This run uses the IHP SG13G2 PDK with a modified .lib file. The gates' delay, capacitance and power values were changed, so the results differ from those of the original IHP SG13G2. The other PDK files (.lef, .gds, wire RC) are unchanged.

$ cat src/rtl/uart_pkg.sv
// rtl/uart_pkg.sv - shared UART types, constants and helpers
package uart_pkg;

  localparam int DATA_BITS = 8;

  typedef enum logic [1:0] {
    IDLE  = 2'd0,
    START = 2'd1,
    DATA  = 2'd2,
    STOP  = 2'd3
  } uart_state_e;

  // Whole system clocks per serial bit; fractional remainder is dropped.
  function automatic int clocks_per_bit(input int clk_speed, input int baud_rate);
    return clk_speed / baud_rate;
  endfunction

endpackage

$ cat src/rtl/uart_baud_gen.sv
// rtl/uart_baud_gen.sv - bit-period counter producing an end-of-bit pulse
module uart_baud_gen #(
  parameter int BAUD_TICK = 10
) (
  input  logic clock,
  input  logic reset_n,
  input  logic clear,
  output logic bit_end
);

  localparam int CNT_W = (BAUD_TICK > 1) ? $clog2(BAUD_TICK) : 1;
  localparam logic [CNT_W-1:0] LAST = CNT_W'(BAUD_TICK - 1);

  logic [CNT_W-1:0] count;

  assign bit_end = (count == LAST);

  // Count 0..BAUD_TICK-1, wrapping on each bit boundary; clear forces a fresh bit.
  always_ff @(posedge clock or negedge reset_n) begin
    if (!reset_n) begin
      count <= '0;
    end else if (clear || bit_end) begin
      count <= '0;
    end else begin
      count <= count + CNT_W'(1);
    end
  end

endmodule

$ cat src/rtl/uart_transmit.sv
// rtl/uart_transmit.sv - 8-N-1 UART transmitter with one-deep holding register
module uart_transmit
  import uart_pkg::*;
#(
  parameter int CLK_SPEED = 50_000_000,
  parameter int BAUD_RATE = 9600,
  parameter int STOP_BITS = 1
) (
  input  logic                 clock,
  input  logic                 reset_n,
  input  logic [DATA_BITS-1:0] data_in,
  input  logic                 send,
  output logic                 ready,
  output logic                 tx,
  output logic                 busy,
  output logic                 done
);

  localparam int BAUD_TICK = clocks_per_bit(CLK_SPEED, BAUD_RATE);
  localparam int IDX_W     = $clog2(DATA_BITS);
  localparam logic [IDX_W-1:0] LAST_IDX = IDX_W'(DATA_BITS - 1);

  if (BAUD_TICK < 2) begin : g_bad_tick
    $error("uart_transmit: CLK_SPEED/BAUD_RATE must give at least 2 clocks per bit");
  end
  if (STOP_BITS != 1 && STOP_BITS != 2) begin : g_bad_stop
    $error("uart_transmit: STOP_BITS must be 1 or 2");
  end

  uart_state_e          state, state_next;
  logic                 hold_full;
  logic [DATA_BITS-1:0] hold_data;
  logic [DATA_BITS-1:0] shift_reg;
  logic [IDX_W-1:0]     bit_idx;
  logic                 stop_cnt;

  logic bit_end;
  logic accept;
  logic load;
  logic shift_step;
  logic stop_step;
  logic frame_end;
  logic baud_clear;
  logic last_stop;

  // ready is the inverse of a flop, so it never depends on this cycle's send.
  assign ready      = ~hold_full;
  assign accept     = send && ready;
  assign last_stop  = (STOP_BITS == 1) || stop_cnt;
  assign baud_clear = (state == IDLE) || load;

  uart_baud_gen #(
    .BAUD_TICK(BAUD_TICK)
  ) u_baud (
    .clock   (clock),
    .reset_n (reset_n),
    .clear   (baud_clear),
    .bit_end (bit_end)
  );

  // State register.
  always_ff @(posedge clock or negedge reset_n) begin
    if (!reset_n) begin
      state <= IDLE;
    end else begin
      state <= state_next;
    end
  end

  // Next-state and datapath strobes; a waiting byte is launched straight from the last stop clock.
  always_comb begin
    state_next = state;
    load       = 1'b0;
    shift_step = 1'b0;
    stop_step  = 1'b0;
    frame_end  = 1'b0;
    case (state)
      IDLE: begin
        if (hold_full) begin
          load       = 1'b1;
          state_next = START;
        end
      end
      START: begin
        if (bit_end) begin
          state_next = DATA;
        end
      end
      DATA: begin
        if (bit_end) begin
          shift_step = 1'b1;
          if (bit_idx == LAST_IDX) begin
            state_next = STOP;
          end
        end
      end
      STOP: begin
        if (bit_end) begin
          if (last_stop) begin
            frame_end = 1'b1;
            if (hold_full) begin
              load       = 1'b1;
              state_next = START;
            end else begin
              state_next = IDLE;
            end
          end else begin
            stop_step = 1'b1;
          end
        end
      end
      default: state_next = IDLE;
    endcase
  end

  // Holding register: filled by the producer, emptied when the shifter takes it.
  always_ff @(posedge clock or negedge reset_n) begin
    if (!reset_n) begin
      hold_full <= 1'b0;
      hold_data <= '0;
    end else if (load) begin
      hold_full <= 1'b0;
    end else if (accept) begin
      hold_full <= 1'b1;
      hold_data <= data_in;
    end
  end

  // Shift register, data bit index and stop-bit counter.
  always_ff @(posedge clock or negedge reset_n) begin
    if (!reset_n) begin
      shift_reg <= '0;
      bit_idx   <= '0;
      stop_cnt  <= 1'b0;
    end else begin
      if (load) begin
        shift_reg <= hold_data;
        bit_idx   <= '0;
      end else if (shift_step) begin
        shift_reg <= shift_reg >> 1;
        bit_idx   <= bit_idx + IDX_W'(1);
      end
      if (load || frame_end) begin
        stop_cnt <= 1'b0;
      end else if (stop_step) begin
        stop_cnt <= 1'b1;
      end
    end
  end

  // Registered line outputs; they trail the state by one clock so tx, busy and done stay aligned.
  always_ff @(posedge clock or negedge reset_n) begin
    if (!reset_n) begin
      tx   <= 1'b1;
      busy <= 1'b0;
      done <= 1'b0;
    end else begin
      case (state)
        START:   tx <= 1'b0;
        DATA:    tx <= shift_reg[0];
        default: tx <= 1'b1;
      endcase
      busy <= (state != IDLE);
      done <= frame_end;
    end
  end

endmodule

$ cat config.mk
export PLATFORM = ihp-sg13g2
export DESIGN_NAME = uart_transmit
export DESIGN_NICKNAME = d
export VERILOG_FILES = /design/src/rtl/uart_pkg.sv /design/src/rtl/uart_baud_gen.sv /design/src/rtl/uart_transmit.sv
export SDC_FILE = /design/constraint.sdc
export NUM_CORES = 1
export LEC_CHECK = 0
export ABC_AREA = 1
export BUFFER_PORTS_ARGS = -buffer_cell sg13g2_buf_2
export CAP_MARGIN = 30
export CORE_ASPECT_RATIO = 2
export CORE_MARGIN = 30
export CORE_UTILIZATION = 37
export CTS_BUF_LIST = sg13g2_buf_16
export CTS_CLUSTER_DIAMETER = 40
export DETAILED_ROUTE_END_ITERATION = 10
export LIB_FILES = /design/modified/sg13g2_stdcell_typ_1p20V_25C.lib
export PLACE_DENSITY = 0.54
export SKIP_LAST_GASP = 1
export SYNTH_ARGS = -nofsm -noshare
export SYNTH_HDL_FRONTEND = slang
export SYNTH_SLANG_ARGS = --single-unit
$ cat constraint.sdc
create_clock -name clock -period 1.33 [get_ports clock]
set_input_delay 0.266 -clock clock [delete_from_list [all_inputs] [get_ports clock]]
set_output_delay 0.266 -clock clock [all_outputs]
set_load 0.02 [all_outputs]
$ cat ihp-sg13g2_excerpts/config.mk
# Excerpt of ihp-sg13g2/config.mk
# A value set with ?= is a default, which the design's own settings replace.
export DONT_USE_CELLS += \
sg13g2_lgcp_1 \
sg13g2_sighold \
sg13g2_slgcp_1 \
sg13g2_dfrbp_2
export IO_PLACER_V ?= Metal2
export IO_PLACER_H ?= Metal3
export MIN_ROUTING_LAYER    ?= Metal2
export MAX_ROUTING_LAYER    ?= Metal5
$ cat ihp-sg13g2_excerpts/tech.lef
# Excerpt of ihp-sg13g2/lef/sg13g2_tech.lef
LAYER Metal2
  TYPE ROUTING ;
  DIRECTION VERTICAL ;
  PITCH 0.48 ;
  WIDTH 0.20 ;
END Metal2
LAYER Metal3
  TYPE ROUTING ;
  DIRECTION HORIZONTAL ;
  PITCH 0.42 ;
  WIDTH 0.20 ;
END Metal3
LAYER Metal4
  TYPE ROUTING ;
  DIRECTION VERTICAL ;
  PITCH 0.48 ;
  WIDTH 0.20 ;
END Metal4
LAYER Metal5
  TYPE ROUTING ;
  DIRECTION HORIZONTAL ;
  PITCH 0.42 ;
  WIDTH 0.20 ;
END Metal5
# Excerpt of ihp-sg13g2/lef/sg13g2_stdcell.lef
SITE CoreSite
  CLASS CORE ;
  SIZE 0.48 BY 3.78 ;
END CoreSite
$ cat ihp-sg13g2_excerpts/setRC.tcl
# Excerpt of ihp-sg13g2/setRC.tcl
# kohm/um and pF/um, for estimates until the routed wires are extracted.
set_layer_rc -layer Metal2 -resistance 2.53519E-03 -capacitance 1.69121E-04
set_layer_rc -layer Metal3 -resistance 1.54329E-03 -capacitance 1.82832E-04
set_layer_rc -layer Metal4 -resistance 6.31424E-04 -capacitance 1.66454E-04
set_layer_rc -layer Metal5 -resistance 6.84051E-04 -capacitance 8.57431E-05
set_wire_rc -signal -resistance 2.07259E-03 -capacitance 1.73072E-04
set_wire_rc -clock -resistance 2.48603E-03 -capacitance 1.44812E-04
$ cat ihp-sg13g2_excerpts/modified/cells.lib
/* Modified .lib (not the original IHP SG13G2 values) */
/* An excerpt, not the whole library; the values are the modified ones that the flow read. It holds,
   for a selection of cell families, the type with the most total area after synthesis of the first
   run. Some cells of the worst setup path after layout of the first run are included. Some of that
   path's arcs have their delay table, with only the index points near the path's slews and loads.
   Where several tables fit an arc's edges, the slowest sets its delay; tables that set no delay on
   this path are left out. Further tables are examples, with their first few index points only.
   Everything else is left out. */
/* /design/modified/sg13g2_stdcell_typ_1p20V_25C.lib (modified) */
library (sg13g2_stdcell_typ_1p20V_25C) {
  delay_model : table_lookup;
  capacitive_load_unit (1,pf);
  leakage_power_unit : "1pW";
  time_unit : "1ns";
  voltage_unit : "1V";
  nom_voltage : 1.2;
  power_lut_template (POWER_7x7ds1) {
    variable_1 : input_transition_time;
    variable_2 : total_output_net_capacitance;
  }
  lu_table_template (TIMING_DELAY_7x7ds1) {
    variable_1 : input_net_transition;
    variable_2 : total_output_net_capacitance;
  }
  power_lut_template (passive_POWER_7x1ds1) {
    variable_1 : input_transition_time;
  }
  cell (sg13g2_a21oi_1) {
    area : 9.072;
    cell_leakage_power : 80.1339;
    pin (Y) {
      direction : "output";
      function : "!((A1*A2)+B1)";
      max_capacitance : 0.3;
    }
    pin (A1) {
      direction : "input";
      capacitance : 0.00409893;
    }
    pin (A2) {
      direction : "input";
      capacitance : 0.00414731;
    }
    pin (B1) {
      direction : "input";
      capacitance : 0.00391447;
    }
  }
  cell (sg13g2_a22oi_1) {
    area : 10.8486;
    pin (Y) {
      direction : "output";
      function : "!((A1*A2)+(B1*B2))";
      max_capacitance : 0.3;
      timing () {
        related_pin : "B1";
        timing_sense : negative_unate;
        timing_type : combinational;
        when : "(A1 * !A2)";
        cell_rise (TIMING_DELAY_7x7ds1) {
          index_1 ("0.0186, 0.0966");
          index_2 ("0.001, 0.0234");
          values ( \
            "0.042189, 0.140071", \
            "0.0648193, 0.166668" \
          );
        }
      }
    }
    pin (A1) {
      direction : "input";
      capacitance : 0.00422091;
    }
    pin (A2) {
      direction : "input";
      capacitance : 0.00421014;
    }
    pin (B1) {
      direction : "input";
      capacitance : 0.0041315;
    }
    pin (B2) {
      direction : "input";
      capacitance : 0.00410093;
    }
  }
  cell (sg13g2_and3_1) {
    area : 12.7008;
    cell_leakage_power : 183.328;
    pin (X) {
      direction : "output";
      function : "(A*B*C)";
      max_capacitance : 0.3;
      timing () {
        related_pin : "A";
        timing_sense : positive_unate;
        timing_type : combinational;
        cell_rise (TIMING_DELAY_7x7ds1) {
          index_1 ("0.0186, 0.0966");
          index_2 ("0.001, 0.0234");
          values ( \
            "0.0611323, 0.112545", \
            "0.082756, 0.134516" \
          );
        }
      }
    }
    pin (A) {
      direction : "input";
      capacitance : 0.00324572;
    }
    pin (B) {
      direction : "input";
      capacitance : 0.00321844;
    }
    pin (C) {
      direction : "input";
      capacitance : 0.00322877;
    }
  }
  cell (sg13g2_buf_1) {
    area : 7.2576;
    cell_leakage_power : 118.039;
    pin (X) {
      direction : "output";
      function : "A";
      max_capacitance : 0.3;
      timing () {
        related_pin : "A";
        timing_sense : positive_unate;
        timing_type : combinational;
        cell_rise (TIMING_DELAY_7x7ds1) {
          index_1 ("0.0186, 0.0966, 0.174");
          index_2 ("0.001, 0.0234, 0.039, 0.0648");
          values ( \
            "0.0342936, 0.0795673, 0.109635, 0.159265", \
            "0.0572523, 0.102967, 0.133084, 0.182636", \
            "0.0716137, 0.117838, 0.147897, 0.197533" \
          );
        }
      }
    }
    pin (A) {
      direction : "input";
      capacitance : 0.00262553;
    }
  }
  cell (sg13g2_dfrbpq_1) {
    area : 48.9888;
    cell_leakage_power : 306.31;
    pin (Q) {
      direction : "output";
      function : "IQ";
      max_capacitance : 0.3;
      timing () {
        related_pin : "CLK";
        timing_sense : non_unate;
        timing_type : rising_edge;
        cell_fall (TIMING_DELAY_7x7ds1) {
          index_1 ("0.0186, 0.0966, 0.174");
          index_2 ("0.001, 0.0234, 0.039");
          values ( \
            "0.140399, 0.190297, 0.221795", \
            "0.174624, 0.224636, 0.256259", \
            "0.197631, 0.247617, 0.279205" \
          );
        }
      }
    }
    pin (CLK) {
      direction : "input";
      capacitance : 0.00315744;
      internal_power () {
        rise_power (passive_POWER_7x1ds1) {
          index_1 ("0.0186, 0.0966, 0.174");
          values ( \
            "0.0117096, 0.0113001, 0.0113281" \
          );
        }
      }
    }
    pin (D) {
      direction : "input";
      capacitance : 0.00161837;
    }
    pin (RESET_B) {
      direction : "input";
      capacitance : 0.00579879;
    }
    ff (IQ,IQN) {
      clear : "RESET_B'";
      clocked_on : "CLK";
      next_state : "D";
    }
  }
  cell (sg13g2_inv_1) {
    area : 5.4432;
    cell_leakage_power : 54.1828;
    pin (Y) {
      direction : "output";
      function : "!(A)";
      max_capacitance : 0.3;
      timing () {
        related_pin : "A";
        timing_sense : negative_unate;
        timing_type : combinational;
        cell_rise (TIMING_DELAY_7x7ds1) {
          index_1 ("0.0186, 0.0966, 0.174, 0.3294");
          index_2 ("0.001, 0.0234, 0.039");
          values ( \
            "0.0193308, 0.0798031, 0.120449", \
            "0.0374434, 0.119736, 0.162001", \
            "0.0464917, 0.151368, 0.198563", \
            "0.057763, 0.200302, 0.259829" \
          );
        }
      }
      internal_power () {
        related_pin : "A";
        rise_power (POWER_7x7ds1) {
          index_1 ("0.0186, 0.0966");
          index_2 ("0.001, 0.0234");
          values ( \
            "0.00103249, 0.00132772", \
            "0.00103219, 0.00116338" \
          );
        }
      }
    }
    pin (A) {
      direction : "input";
      capacitance : 0.00410045;
    }
  }
  cell (sg13g2_mux2_1) {
    area : 18.144;
    cell_leakage_power : 305.46;
    pin (X) {
      direction : "output";
      function : "(!S*A0)+(S*A1)";
      max_capacitance : 0.3;
      timing () {
        related_pin : "A0";
        timing_sense : positive_unate;
        timing_type : combinational;
        cell_rise (TIMING_DELAY_7x7ds1) {
          index_1 ("0.0186, 0.0966, 0.174");
          index_2 ("0.001, 0.0234, 0.039");
          values ( \
            "0.0466575, 0.0883638, 0.114579", \
            "0.0676308, 0.109534, 0.135806", \
            "0.081903, 0.124333, 0.15069" \
          );
        }
      }
    }
    pin (A0) {
      direction : "input";
      capacitance : 0.00319763;
    }
    pin (A1) {
      direction : "input";
      capacitance : 0.0033173;
    }
    pin (S) {
      direction : "input";
      capacitance : 0.00580786;
    }
  }
  cell (sg13g2_nand2_1) {
    area : 7.2576;
    cell_leakage_power : 90.9951;
    pin (Y) {
      direction : "output";
      function : "!(A*B)";
      max_capacitance : 0.3;
      internal_power () {
        related_pin : "B";
        rise_power (POWER_7x7ds1) {
          index_1 ("0.0186, 0.0966, 0.174");
          index_2 ("0.001, 0.0234");
          values ( \
            "0.00163043, 0.00175375", \
            "0.00150292, 0.00163996", \
            "0.00160016, 0.00158842" \
          );
        }
      }
    }
    pin (A) {
      direction : "input";
      capacitance : 0.00285707;
    }
    pin (B) {
      direction : "input";
      capacitance : 0.00294834;
    }
  }
  cell (sg13g2_nand3_1) {
    area : 9.072;
    pin (Y) {
      direction : "output";
      function : "!(A*B*C)";
      max_capacitance : 0.3;
      timing () {
        related_pin : "A";
        timing_sense : negative_unate;
        timing_type : combinational;
        cell_fall (TIMING_DELAY_7x7ds1) {
          index_1 ("0.0966, 0.174");
          index_2 ("0.001, 0.0234");
          values ( \
            "0.0423466, 0.132419", \
            "0.0522363, 0.153921" \
          );
        }
      }
    }
    pin (A) {
      direction : "input";
      capacitance : 0.00285097;
    }
    pin (B) {
      direction : "input";
      capacitance : 0.0029794;
    }
    pin (C) {
      direction : "input";
      capacitance : 0.00294938;
    }
  }
  cell (sg13g2_nand4_1) {
    area : 10.8864;
    pin (Y) {
      direction : "output";
      function : "!(A*B*C*D)";
      max_capacitance : 0.3;
      timing () {
        related_pin : "C";
        timing_sense : negative_unate;
        timing_type : combinational;
        cell_fall (TIMING_DELAY_7x7ds1) {
          index_1 ("0.0186, 0.0966");
          index_2 ("0.001, 0.0234");
          values ( \
            "0.0483057, 0.15684", \
            "0.0639524, 0.175132" \
          );
        }
      }
    }
    pin (A) {
      direction : "input";
      capacitance : 0.00284232;
    }
    pin (B) {
      direction : "input";
      capacitance : 0.00298024;
    }
    pin (C) {
      direction : "input";
      capacitance : 0.00299878;
    }
    pin (D) {
      direction : "input";
      capacitance : 0.00296935;
    }
  }
  cell (sg13g2_nor2_1) {
    area : 7.2576;
    cell_leakage_power : 77.1189;
    pin (Y) {
      direction : "output";
      function : "!(A+B)";
      max_capacitance : 0.3;
    }
    pin (A) {
      direction : "input";
      capacitance : 0.00310149;
    }
    pin (B) {
      direction : "input";
      capacitance : 0.00297744;
    }
  }
  cell (sg13g2_nor3_2) {
    area : 16.3296;
    pin (Y) {
      direction : "output";
      function : "!(A+B+C)";
      max_capacitance : 0.6;
      timing () {
        related_pin : "C";
        timing_sense : negative_unate;
        timing_type : combinational;
        cell_rise (TIMING_DELAY_7x7ds1) {
          index_1 ("0.0186, 0.0966, 0.174");
          index_2 ("0.001, 0.0468");
          values ( \
            "0.044446, 0.243385", \
            "0.0667463, 0.271525", \
            "0.0804395, 0.30091" \
          );
        }
      }
    }
    pin (A) {
      direction : "input";
      capacitance : 0.00587488;
    }
    pin (B) {
      direction : "input";
      capacitance : 0.00586684;
    }
    pin (C) {
      direction : "input";
      capacitance : 0.00568329;
    }
  }
  cell (sg13g2_o21ai_1) {
    area : 9.072;
    cell_leakage_power : 158.3;
    pin (Y) {
      direction : "output";
      function : "!((A1+A2)*B1)";
      max_capacitance : 0.3;
      timing () {
        related_pin : "A1";
        timing_sense : negative_unate;
        timing_type : combinational;
        cell_rise (TIMING_DELAY_7x7ds1) {
          index_1 ("0.0186, 0.0966, 0.174");
          index_2 ("0.001, 0.0234");
          values ( \
            "0.05481, 0.183374", \
            "0.0781856, 0.209946", \
            "0.0933849, 0.232687" \
          );
        }
      }
    }
    pin (A1) {
      direction : "input";
      capacitance : 0.00485503;
    }
    pin (A2) {
      direction : "input";
      capacitance : 0.00481046;
    }
    pin (B1) {
      direction : "input";
      capacitance : 0.00462187;
    }
  }
  cell (sg13g2_xnor2_1) {
    area : 14.5152;
    cell_leakage_power : 208.401;
    pin (Y) {
      direction : "output";
      function : "!(A^B)";
      max_capacitance : 0.3;
      timing () {
        related_pin : "A";
        timing_sense : non_unate;
        timing_type : combinational;
        cell_rise (TIMING_DELAY_7x7ds1) {
          index_1 ("0.0186, 0.0966, 0.174");
          index_2 ("0.001, 0.0234, 0.039");
          values ( \
            "0.028286, 0.0969358, 0.1437", \
            "0.0426077, 0.113663, 0.160617", \
            "0.0515045, 0.128111, 0.17547" \
          );
        }
      }
    }
    pin (A) {
      direction : "input";
      capacitance : 0.00837647;
    }
    pin (B) {
      direction : "input";
      capacitance : 0.00758158;
    }
  }
}
Results with the modified .lib:
## The excerpt's cells in the synthesized netlist of the first run

Cells by type:

| library cell | number | area (sq um) |
|---|---|---|
| dfrbpq_1 | 38 | 1,861.6 |
| inv_1 | 45 | 244.9 |
| nand2_1 | 33 | 239.5 |
| nand3_1 | 15 | 136.1 |
| a21oi_1 | 14 | 127.0 |
| nor2_1 | 14 | 101.6 |
| nand4_1 | 9 | 98.0 |
| o21ai_1 | 8 | 72.6 |
| a22oi_1 | 4 | 43.4 |
| mux2_1 | 2 | 36.3 |
| buf_1 | 4 | 29.0 |
| nor3_2 | 1 | 16.3 |
| xnor2_1 | 1 | 14.5 |
| and3_1 | 1 | 12.7 |
| other types (7) | 14 | 136.1 |
| total | 203 | 3,169.6 |

## Slew, load and delay along the final worst setup path of the first run

Loads are pin plus wire capacitance. Wire resistance can move a delay away from a plain table lookup.

| start of the path | value |
|---|---|
| path type | register to register |
| launch clock arrival | 0.1094 ns |

Arcs:

| library cell | pins | edges | wire delay to the input (ns) | slew at the input (ns) | fanout | load capacitance (pF) | arc delay (ns) |
|---|---|---|---|---|---|---|---|
| dfrbpq_1 | CLK->Q | rise->fall | 0.0000 | 0.0143 | 2 | 0.0109 | 0.1604 |
| inv_1 | A->Y | fall->rise | 0.0001 | 0.0382 | 3 | 0.0162 | 0.0686 |
| nand4_1 | C->Y | rise->fall | 0.0002 | 0.0702 | 1 | 0.0090 | 0.0977 |
| nor3_2 | C->Y | fall->rise | 0.0001 | 0.0803 | 3 | 0.0126 | 0.1137 |
| nand3_1 | A->Y | rise->fall | 0.0002 | 0.1128 | 5 | 0.0226 | 0.1335 |
| inv_1 | A->Y | fall->rise | 0.0002 | 0.1285 | 5 | 0.0221 | 0.1271 |
| buf_1 | A->X | rise->rise | 0.0001 | 0.1121 | 5 | 0.0241 | 0.1071 |
| nand2_1 | A->Y | rise->fall | 0.0001 | 0.0722 | 1 | 0.0056 | 0.0413 |
| a22oi_1 | B1->Y | fall->rise | 0.0001 | 0.0312 | 1 | 0.0053 | 0.0647 |

| at the end point | value |
|---|---|
| arrival time | 1.0246 ns |
| data required time | 1.3235 ns |
| slack | 0.2988 ns |

Results with the modified .lib:
==> summary.md, run 1 <==
| Metric | Value |
|---|---|
| Status | `completed` |
| IO Pins | `15` |
| Final hold viol count | `0` |
| WP data arrival | `1.02 ns` |
| Cell chain of the critical path | `inv_1, nand4_1, nor3_2, nand3_1, inv_1, buf_1, nand2_1, a22oi_1` |
| Sw frac | `21.7%` |
| Compound-gate portion of the synthesized area | `8.07%` |
| Starting DRC count in detailed routing | `48` |
| Multi-input logic area | `0.00102 sq mm` |
| Pins over their fanout limit | `0` |
| Slew Limit Fails | `0` |
| Final WL | `4780 microns` |
| Metal3 wire length | `1820 microns` |
| Largest register FFs | `13` |
| Area grow syn2layout | `18.7%` |
| Worst-path clk slew | `0.01 ns` |
| Register area | `0.00186 sq mm` |
| Fraction of the mapped netlist area in simple logic gates | `22.5%` |
| First-pass GRT wire length | `7920 microns` |
| Post-synth top area cell | `dfrbpq_1` |
| Fill cells | `519` |
| Placed Cells | `223` |
| Worst Path Required | `1.32 ns` |
| Metal4 WL post-DR | `36 microns` |
| P_sw | `0.961 mW` |
| Cell with the biggest individual delay on the critical path | `dfrbpq_1` |
| GRT Util Overall | `3.09%` |
| Syn nets | `214` |
| Pin count of the biggest net entering global routing | `9` |
| CP most frequent cell | `inv_1` |
| Clock insertion delay at the later pin of the skew report | `0.11 ns` |
| Post-synthesis cell area | `0.00317 sq mm` |
| Post-cts resize count | `0` |
| Crit path time final | `1.03 ns` |
| Row count | `34` |
| Setup bufs post-CTS | `0` |
| DRT Pass-1 Iters | `4` |
| CTS tree | `done` |
| PD cells | `1180 mW/mm^2` |
| Peak Freq | `0.970 GHz` |
| Gpl congestion | `0.489` |
| Leakage | `324 nW` |
| Hpwl dp | `3770 microns` |
| Fin nets | `245` |
| WS Path Type | `register to register` |
| CTS Hold Bufs | `0` |
| N_diodes | `0` |
| Combinational power share | `15.0%` |
| CTS Sinks | `38` |
| Startpoint Class | `register` |
| WP buf/inv | `3` |
| CP Max Fanout | `5` |
| Remaining Overflow, GRT | `0` |
| ANT nets after route | `0` |
| Delay-heaviest family, CP | `simple AND/OR/NAND/NOR gates` |
| Syn avg cell area | `15.6 sq um` |
| Final setup TNS | `0 ns` |
| Relative slew margins | `93.5%` |
| Detailed-route DRC error count | `0` |
| Xor and xnor area share after synthesis | `0.458%` |
| Worst-Margin Slew | `0.164 ns` |
| Period Utilization, post-route | `77.5%` |
| Main flop type after synthesis | `dfrbpq_1` |
| Crit. End Element | `register` |
| Reg power frac | `52.0%` |
| Die area | `0.0239 sq mm` |
| Clock Skew | `0.00185 ns` |
| Clock Tree Root | `buf_16` |
| Max Cap Viol | `0` |
| Non-filler instance count after layout | `234` |
| Yosys Warn Count | `1` |
| Core Area | `0.00833 sq mm` |
| Vias in the first global route | `1305` |
| Final-report setup violation count | `0` |
| Die Wd | `125 microns` |
| CTS HTree Levels | `3` |
| Initial Util | `38.1%` |
| Crit-path max cell delay | `0.16 ns` |
| Final worst slack | `0.299 ns` |
| Vias/cell | `5.56` |
| Number of synthesized register bits | `38` |
| Hold crit path type | `register to register` |
| VDD IR max | `12.4 mV` |
| DIE HEIGHT | `191 microns` |
| Initial antenna violation count | `0` |
| Clk buf depth | `2` |
| Sequential fraction of the synthesis area | `58.7%` |
| Pre-CTS WS | `0.275 ns` |
| N_taps | `0` |
| Unrepaired setup endpoints after global routing | `false` |
| WL Metal2 | `2930 microns` |
| Synth area leaders | `dfrbpq_1 (59%), inv_1 (7.7%), nand2_1 (7.6%)` |
| Internal power | `3.47 mW` |
| Wire per inst | `20.4 microns` |
| Clock power frac | `33.0%` |
| Mapped Cells | `203` |
| Number of CTS-inserted buffers | `9` |
| Post-synth top area share | `58.7%` |
| Fraction of layout cells with a size suffix above 1 | `13.2%` |
| Final Util | `45.2%` |
| Vias post-DR | `1301` |
| Post-synthesis mux area share | `1.14%` |
| Synth cell types | `21` |
| IO Port Bufs | `14` |
| Largest family of logic cells by synthesized area | `simple AND/OR/NAND/NOR gates` |
[cells in the final DEF, fill, tap and decap left out, drive strengths merged, types with 2 or more instances in the layout]
cell type / n
nor3: 2
nand2b: 5
a21oi: 14
mux2: 2
a22oi: 4
nor2: 14
nand2: 36
nand3: 15
o21ai: 8
nand4: 9
dfrbpq: 38
buf: 33
inv: 49
[final timing paths]
kind	from	end	slack [ns]	cells past startpoint
worst min-delay path	hold_data[6]$_DFFE_PN0P_	hold_data[6]$_DFFE_PN0P_	0.25	1
worst max register to register	u_baud.count[8]$_DFF_PN0_	shift_reg[3]$_DFFE_PN0P_	0.30	8
worst min register to register	hold_data[6]$_DFFE_PN0P_	hold_data[6]$_DFFE_PN0P_	0.25	1
min in group asynchronous	reset_n	hold_data[2]$_DFFE_PN0P_	0.34	1
max in group asynchronous	reset_n	busy$_DFF_PN0_	0.64	3
worst max-delay path	u_baud.count[8]$_DFF_PN0_	shift_reg[3]$_DFFE_PN0P_	0.30	8
[power groups by stage]
stage	Sequential, mW	Clock (mW)	Combinational, mW
CTS	2.31	1.49	0.676
floorplan	2.29	0	0.503
global route	2.34	1.53	0.766
detailed placement	2.31	0	0.673
finish	2.30	1.46	0.664
global placement	2.31	0	0.668
[metal layers]
metal	GRT usage [%]	vias to the layer above	share of wire (%)
Metal3	4.16	8	38
Metal1	-	741	-
Metal5	0	-	0
Metal2	8.76	552	61
Metal4	0	0	0.75
[metrics by stage]
stage                     hold WS [ns]  power (mW)  area, sq um
after detailed placement         0.246        2.99         3340
final                            0.249        4.43         3760
after global placement           0.244        2.98         3340
after floorplan                  0.232        2.79         3170
after global routing             0.255        4.64         3760
after CTS                        0.250        4.47         3760
[Yosys cell counts, types with 2 or more instances]
library cell	n
a21oi_1	14
nand2_1	33
nand4_1	9
mux2_1	2
nor2_1	14
dfrbpq_1	38
o21ai_1	8
nand2b_1	5
buf_1	4
inv_1	45
nand3_1	15
a22oi_1	4
nand2_2	3
inv_2	2
[kinds of logic (layout without fill, tap and decap cells)]
| kind of cell | count (synthesis) | in the layout |
|---|---|---|
| simple gates | 84 | 84 |
| compound gates | 27 | 27 |
| xor+xnor | 1 | 1 |
| flops | 38 | 38 |
| buf+inv | 51 | 82 |
| mux | 2 | 2 |
[layout make-up]
cell class | count | area share [%]
multi-input cells | 114 | 27.1
inverters | 47 | 6.90
clock buffers | 9 | 10.9
repair buffers | 24 | 5.35
clock inverters | 2 | 0.289
flip-flops and latches | 38 | 49.5
[worst reg2reg max path: cells and delay by family, from the launching register on]
family	cells	stage delay [ns]
simple gates	4	0.38
buf+inv	3	0.31
flops	1	0.16
compound gates	1	0.06
Note: power is estimated with default switching activity, not from simulation.
==> run 2: changes to the inputs <==
--- a/config.mk
+++ b/config.mk
@@ -5,7 +5,7 @@
 export SDC_FILE = /design/constraint.sdc
 export NUM_CORES = 1
 export LEC_CHECK = 0
-export ABC_AREA = 1
+export ABC_AREA = 0
 export BUFFER_PORTS_ARGS = -buffer_cell sg13g2_buf_2
 export CAP_MARGIN = 30
 export CORE_ASPECT_RATIO = 2
@@ -15,7 +15,7 @@
 export CTS_CLUSTER_DIAMETER = 40
 export DETAILED_ROUTE_END_ITERATION = 10
 export LIB_FILES = /design/modified/sg13g2_stdcell_typ_1p20V_25C.lib
-export PLACE_DENSITY = 0.54
+export PLACE_DENSITY = 0.56
 export SKIP_LAST_GASP = 1
 export SYNTH_ARGS = -nofsm -noshare
 export SYNTH_HDL_FRONTEND = slang
==> constraint.sdc (replaced) <==
create_clock -name clock -period 0.9 [get_ports clock]
set_input_delay 0.18 -clock clock [delete_from_list [all_inputs] [get_ports clock]]
set_output_delay 0.18 -clock clock [all_outputs]
set_load 0.02 [all_outputs]
Results with the modified .lib:
==> run 2 against run 1 <==
Critical path depth shrank 2. The run now ends with setup timing unresolved. Critical path type unchanged. Hold slack worse by 0.052 ns. Routed wire length increased by 11%. Clock power grew 52%. Setup slack got worse by 0.32 ns. Combinational power is 75% lower.
==> summary.md, run 2 <==
| Metric | Value |
|---|---|
| Commonest non-fill, non-tap cell in the layout | `dfrbpq_1` |
| Vias post-DR | `1233` |
| Worst Path Required | `0.90 ns` |
| Dpl cell area | `0.00351 sq mm` |
| Post-synth top area cell | `dfrbpq_1` |
| N_taps | `0` |
| Gpl congestion | `0.483` |
| CTS HTree Levels | `3` |
| Reg-to-reg setup timing slack | `-0.02 ns` |
| Worst-path clk slew | `0.02 ns` |
| CP Max Fanout | `8` |
| Initial Util | `37.8%` |
| RR Startpoint | `u_baud.count[0]$_DFF_PN0_` |
| Final instance area | `0.00403 sq mm` |
| Fraction of layout cells with a size suffix above 1 | `20.1%` |
| WP data arrival | `0.93 ns` |
| Mapped Cells | `154` |
| Wire per inst | `24.8 microns` |
| Worst Hold Path EP | `hold_data[1]$_DFFE_PN0P_` |
| Cell chain of the critical path | `nand4_1, or4_1, or3_2, buf_8, mux2_1, mux2_1` |
| Post-synthesis cell area | `0.00315 sq mm` |
| Core Area | `0.00833 sq mm` |
| Crit path time final | `0.921 ns` |
| Remaining Overflow, GRT | `0` |
| Row count | `34` |
| Pins over their fanout limit | `0` |
| Number of synthesized register bits | `38` |
| Yosys Warn Count | `1` |
| FF-to-FF End | `shift_reg[6]$_DFFE_PN0P_` |
| Most frequent cell after synthesis | `dfrbpq_1` |
| Post-synth top area share | `59.1%` |
| Non-filler instance count after layout | `214` |
| Vias in the first global route | `1272` |
| Worst-Margin Slew | `0.178 ns` |
| Status | `finished, violations left` |
| Final Util | `48.4%` |
| Delay-heaviest family, CP | `simple AND/OR/NAND/NOR gates` |
| Final worst slack | `-0.0214 ns` |
| Placed Cells | `196` |
| VDD IR max | `16.8 mV` |
| ANT nets after route | `0` |
| Crit-path max cell delay | `0.20 ns` |
| Post-synth top cells | `dfrbpq_1 (38), mux2_1 (21), nor2_1 (20), xnor2_1 (10)` |
| Die area | `0.0238 sq mm` |
| Clock Tree Root | `buf_16` |
| Critical path origin | `u_baud.count[0]$_DFF_PN0_` |
| CTS Sinks | `38` |
| Final setup TNS | `-0.116 ns` |
| Crit. End Element | `register` |
| Final WL | `5320 microns` |
| Cell with the biggest individual delay on the critical path | `or4_1` |
| CP most frequent cell | `mux2_1` |
| Syn avg cell area | `20.4 sq um` |
| WS Path Type | `register to register` |
| WP buf/inv | `1` |
| Period Utilization, post-route | `102%` |
| DRT Pass-1 Iters | `4` |
| Hold crit path type | `input pin to register` |
| N_diodes | `0` |
| Max Cap Viol | `0` |
| Slew Limit Fails | `0` |
| Pin count of the biggest net entering global routing | `9` |
| Die Wd | `125 microns` |
| Synth cell types | `25` |
| CTS tree | `done` |
| Synth area leaders | `dfrbpq_1 (59%), mux2_1 (12%), nor2_1 (4.6%)` |
| IO Pins | `15` |
| Pre-CTS WS | `-0.00277 ns` |
| PD cells | `1250 mW/mm^2` |
| Highest-count cells in the layout ignoring fill and taps | `dfrbpq_1 (35), buf_1 (26), mux2_1 (21)` |
| GRT Util Overall | `3.36%` |
| IO Port Bufs | `14` |
| Largest register FFs | `13` |
| Fin nets | `221` |
| Initial antenna violation count | `0` |
| Clock insertion delay at the later pin of the skew report | `0.11 ns` |
| DIE HEIGHT | `190 microns` |
| Clk buf depth | `2` |
| First-pass GRT wire length | `8470 microns` |
| Hpwl dp | `4140 microns` |
| Main flop type after synthesis | `dfrbpq_1` |
| Relative slew margins | `92.9%` |
| Failing checks | `setup timing` |
| Hold Startpoint | `data_in[1]` |
| Final-report setup violation count | `10` |
| Detailed-route DRC error count | `0` |
| Final hold viol count | `0` |
| Startpoint Class | `register` |
| Starting DRC count in detailed routing | `45` |
| Vias/cell | `5.76` |
| Syn nets | `165` |
| Clock Skew | `0.00588 ns` |
| Number of CTS-inserted buffers | `9` |
| Fill cells | `486` |
| Unrepaired setup endpoints after global routing | `true` |
| R2R cell count | `6` |
| Area grow syn2layout | `28.0%` |
| Leakage | `315 nW` |
| Hold Path Stages | `2` |
| Sequential fraction of the synthesis area | `59.1%` |
| Peak Freq | `1.09 GHz` |
## run 2: layout make-up
type                            count  area, sq um  area share (%)
Sequential cell                    38         1870            46.4
Multi-Input combinational cell    103         1220            30.3
Timing Repair Buffer               49          452            11.2
Clock buffer                        9          408            10.1
Inverter                            9         49.0            1.22
Clock inverter                      6         32.7           0.811
## run 2: stage by stage
step / hold slack, ns / total power, mW
2_1_floorplan: 0.233 / 2.77
3_3_place_gp: 0.244 / 2.84
3_5_place_dp: 0.246 / 2.84
4_1_cts: 0.182 / 5.08
5_1_grt: 0.189 / 5.18
6_report: 0.197 / 5.05
## run 2: cells by family after synthesis
kind of cell / Yosys count / synth area share [%]
AO/OA/AOI/OAI: 11 / 3.34
buffers and inverters: 13 / 3.00
flip-flops: 38 / 59.1
multiplexers: 21 / 12.1
AND/OR/NAND/NOR: 56 / 15.5
XOR/XNOR: 15 / 6.92
## run 2: what timing repair did
action	4_1_cts	5_1_grt
hold buffers	0	0
setup endpoints to repair	7	24
setup buffers	1	2
pin swaps	1	5
resized for setup	2	9
## run 2: power by group
part           internal [mW]  switching [mW]
Sequential              2.61          0.0582
Combinational          0.103          0.0624
Clock                   1.57           0.647
Total                   4.28           0.768
## run 2: worst max path at each step
stage | endpoint | depth (start not counted)
finish | shift_reg[6]$_DFFE_PN0P_ | 6
global placement | state[0]$_DFFE_PN0P_ | 7
global route | state[0]$_DFFE_PN0P_ | 7
CTS | shift_reg[5]$_DFFE_PN0P_ | 6
floorplan | bit_idx[2]$_DFFE_PN0P_ | 7
detailed placement | shift_reg[7]$_DFFE_PN0P_ | 6
## run 2: routing by layer
metal | share of wire (%) | routed length (microns) | GRT usage, %
Metal5 | 0.075 | 4 | 0
Metal3 | 33 | 1760 | 3.83
Metal4 | 1.4 | 72 | 0
Metal2 | 65 | 3480 | 10.4
==> run 3: changes to the inputs <==
==> constraint.sdc (replaced) <==
create_clock -name clock -period 0.9 [get_ports clock]
set_input_delay 0.09 -clock clock [delete_from_list [all_inputs] [get_ports clock]]
set_output_delay 0.09 -clock clock [all_outputs]
set_load 0.02 [all_outputs]
Results with the modified .lib:
==> run 3 against run 2 <==
The run now ends clean. Maximum frequency is 4.0% higher. First-iteration DRC count is 33% higher. Sequential power hardly changed. Final cell count is 0.93% higher. Clock skew is 0.0014 ns lower.
==> summary.md, run 3 (synthesized netlist as in run 2, its figures left out) <==
| Metric | Value |
|---|---|
| Hpwl dp | `4120 microns` |
| FF-to-FF End | `shift_reg[5]$_DFFE_PN0P_` |
| Final-report setup violation count | `0` |
| Clock Skew | `0.00443 ns` |
| WP buf/inv | `1` |
| CTS Sinks | `38` |
| WS Path Type | `register to register` |
| CTS HTree Levels | `3` |
| Pin count of the biggest net entering global routing | `9` |
| CTS tree | `done` |
| Starting DRC count in detailed routing | `60` |
| Clock power frac | `44.0%` |
| IO Pins | `15` |
| Clock Tree Root | `buf_16` |
| Fraction of layout cells with a size suffix above 1 | `19.0%` |
| Worst-Margin Slew | `0.232 ns` |
| Pins over their fanout limit | `0` |
| Final worst slack | `0.0143 ns` |
| Register area | `0.00187 sq mm` |
| CP most frequent cell | `mux2_1` |
| Clk buf depth | `2` |
| Initial Util | `37.8%` |
| Critical Path Stages | `6` |
| Highest-count cells in the layout ignoring fill and taps | `dfrbpq_1 (35), buf_1 (28), mux2_1 (21)` |
| Worst Path Required | `0.90 ns` |
| Final setup TNS | `0 ns` |
| Row count | `34` |
| Worst-path clk slew | `0.02 ns` |
| Crit-path max cell delay | `0.16 ns` |
| Number of CTS-inserted buffers | `9` |
| Relative slew margins | `90.8%` |
| VDD IR max | `8.43 mV` |
| Internal power | `4.28 mW` |
| Pre-CTS WS | `-0.00591 ns` |
| Unrepaired setup endpoints after global routing | `true` |
| Die area | `0.0238 sq mm` |
| WHS | `0.109 ns` |
| Fin nets | `222` |
| GRT Util Overall | `3.31%` |
| Peak Freq | `1.13 GHz` |
| Reg-to-reg setup timing slack | `0.01 ns` |
| Crit. End Element | `register` |
| Cell with the biggest individual delay on the critical path | `dfrbpq_2` |
| Vias in the first global route | `1295` |
| Clock insertion delay at the later pin of the skew report | `0.11 ns` |
| Area grow syn2layout | `27.8%` |
| Commonest non-fill, non-tap cell in the layout | `dfrbpq_1` |
| Non-filler instance count after layout | `216` |
| Core Area | `0.00833 sq mm` |
| Final hold viol count | `0` |
| Crit path time final | `0.886 ns` |
| PD cells | `1260 mW/mm^2` |
| Detailed-route DRC error count | `0` |
| Largest register FFs | `13` |
| Sw frac | `15.3%` |
| Delay-heaviest family, CP | `simple AND/OR/NAND/NOR gates` |
| P_sw | `0.774 mW` |
| R2R cell count | `6` |
| IO Port Bufs | `14` |
| Vias/cell | `5.96` |
| Crit path to | `shift_reg[5]$_DFFE_PN0P_` |
| First-pass GRT wire length | `8450 microns` |
| N_taps | `0` |
| ANT nets after route | `0` |
| Vias post-DR | `1288` |
| Max Cap Viol | `0` |
| Status | `completed` |
| Placed Cells | `197` |
| Die Wd | `125 microns` |
| Reg power frac | `52.6%` |
| Wire per inst | `24.5 microns` |
| Slew Limit Fails | `0` |
| CTS Hold Bufs | `0` |
| DRT Pass-1 Iters | `4` |
| DIE HEIGHT | `190 microns` |
| CP Max Fanout | `8` |
| Initial antenna violation count | `0` |
| Final WL | `5300 microns` |
| WP data arrival | `0.89 ns` |
| Startpoint Class | `register` |
| Critical path origin | `u_baud.count[2]$_DFF_PN0_` |
| Fill cells | `487` |
| Gpl congestion | `0.483` |
| RR Startpoint | `u_baud.count[2]$_DFF_PN0_` |
| Period Utilization, post-route | `98.4%` |
| Remaining Overflow, GRT | `0` |
| Multi-input logic area | `0.00122 sq mm` |
| N_diodes | `0` |
| Combinational power share | `3.4%` |
| Leakage | `314 nW` |
| Hold crit path type | `input pin to register` |
| Cell chain of the critical path | `nand4_1, or4_1, or3_2, buf_8, mux2_1, mux2_1` |
==> run 3: changes by cell type in the layout (fill, tap and decap cells not counted), sizes merged <==
cell / delta
buf: +1
inv: +1
==> run 3: routing by layer <==
| layer | share of wire (%) | global-route usage (%) | wire length (microns) | up-vias |
|---|---|---|---|---|
| Metal2 | 62 | 9.96 | 3300 | 583 |
| Metal3 | 35 | 4.01 | 1860 | 31 |
| Metal1 | - | - | - | 674 |
| Metal4 | 2.8 | 0 | 147 | 0 |
| Metal5 | 0 | 0 | 0 | - |
==> run 3: what timing repair did <==
action	4_1_cts	5_1_grt
resized for setup	2	6
endpoints found under the setup margin	11	24
setup buffers	1	2
pin swaps	1	4
==> run 3: power groups by stage <==
stage / Combinational, mW / Sequential, mW / Clock, mW
final: 0.171 / 2.66 / 2.22
after global routing: 0.187 / 2.68 / 2.31
after CTS: 0.175 / 2.67 / 2.25
after detailed placement: 0.172 / 2.68 / 0
after global placement: 0.170 / 2.67 / 0
after floorplan: 0.109 / 2.66 / 0
==> run 3: cell type report <==
class | count | share of cell area [%]
Clock buffer | 9 | 10.1
Clock inverter | 7 | 0.947
Inverter | 9 | 1.22
Multi-Input combinational cell | 103 | 30.3
Sequential cell | 38 | 46.4
Timing Repair Buffer | 50 | 11.0
==> run 3: worst min-delay path by stage <==
stage	startpoint	to	slack (ns)	cells past startpoint
final	data_in[1]	hold_data[1]$_DFFE_PN0P_	0.11	2
after global routing	data_in[1]	hold_data[1]$_DFFE_PN0P_	0.1	2
after CTS	data_in[1]	hold_data[1]$_DFFE_PN0P_	0.10	2
after detailed placement	data_in[1]	hold_data[1]$_DFFE_PN0P_	0.22	2
after global placement	send	hold_full$_DFFE_PN0P_	0.22	3
after floorplan	send	hold_full$_DFFE_PN0P_	0.17	2
==> run 3: worst reg2reg max path: stages (launching register included) <==
cell and delay, ns:
dfrbpq_2 0.16, nand4_1 0.08, or4_1 0.16, or3_2 0.16
buf_8 0.07, mux2_1 0.08, mux2_1 0.07
==> run 3: stage by stage <==
step                      instance area (sq um)  power, mW  util [%]
after floorplan                            3160       2.77         -
after global placement                     3520       2.84      42.3
after detailed placement                   3520       2.85      42.3
after CTS                                  3980       5.09      47.8
after global routing                       4020       5.18      48.3
final                                      4020       5.06      48.3
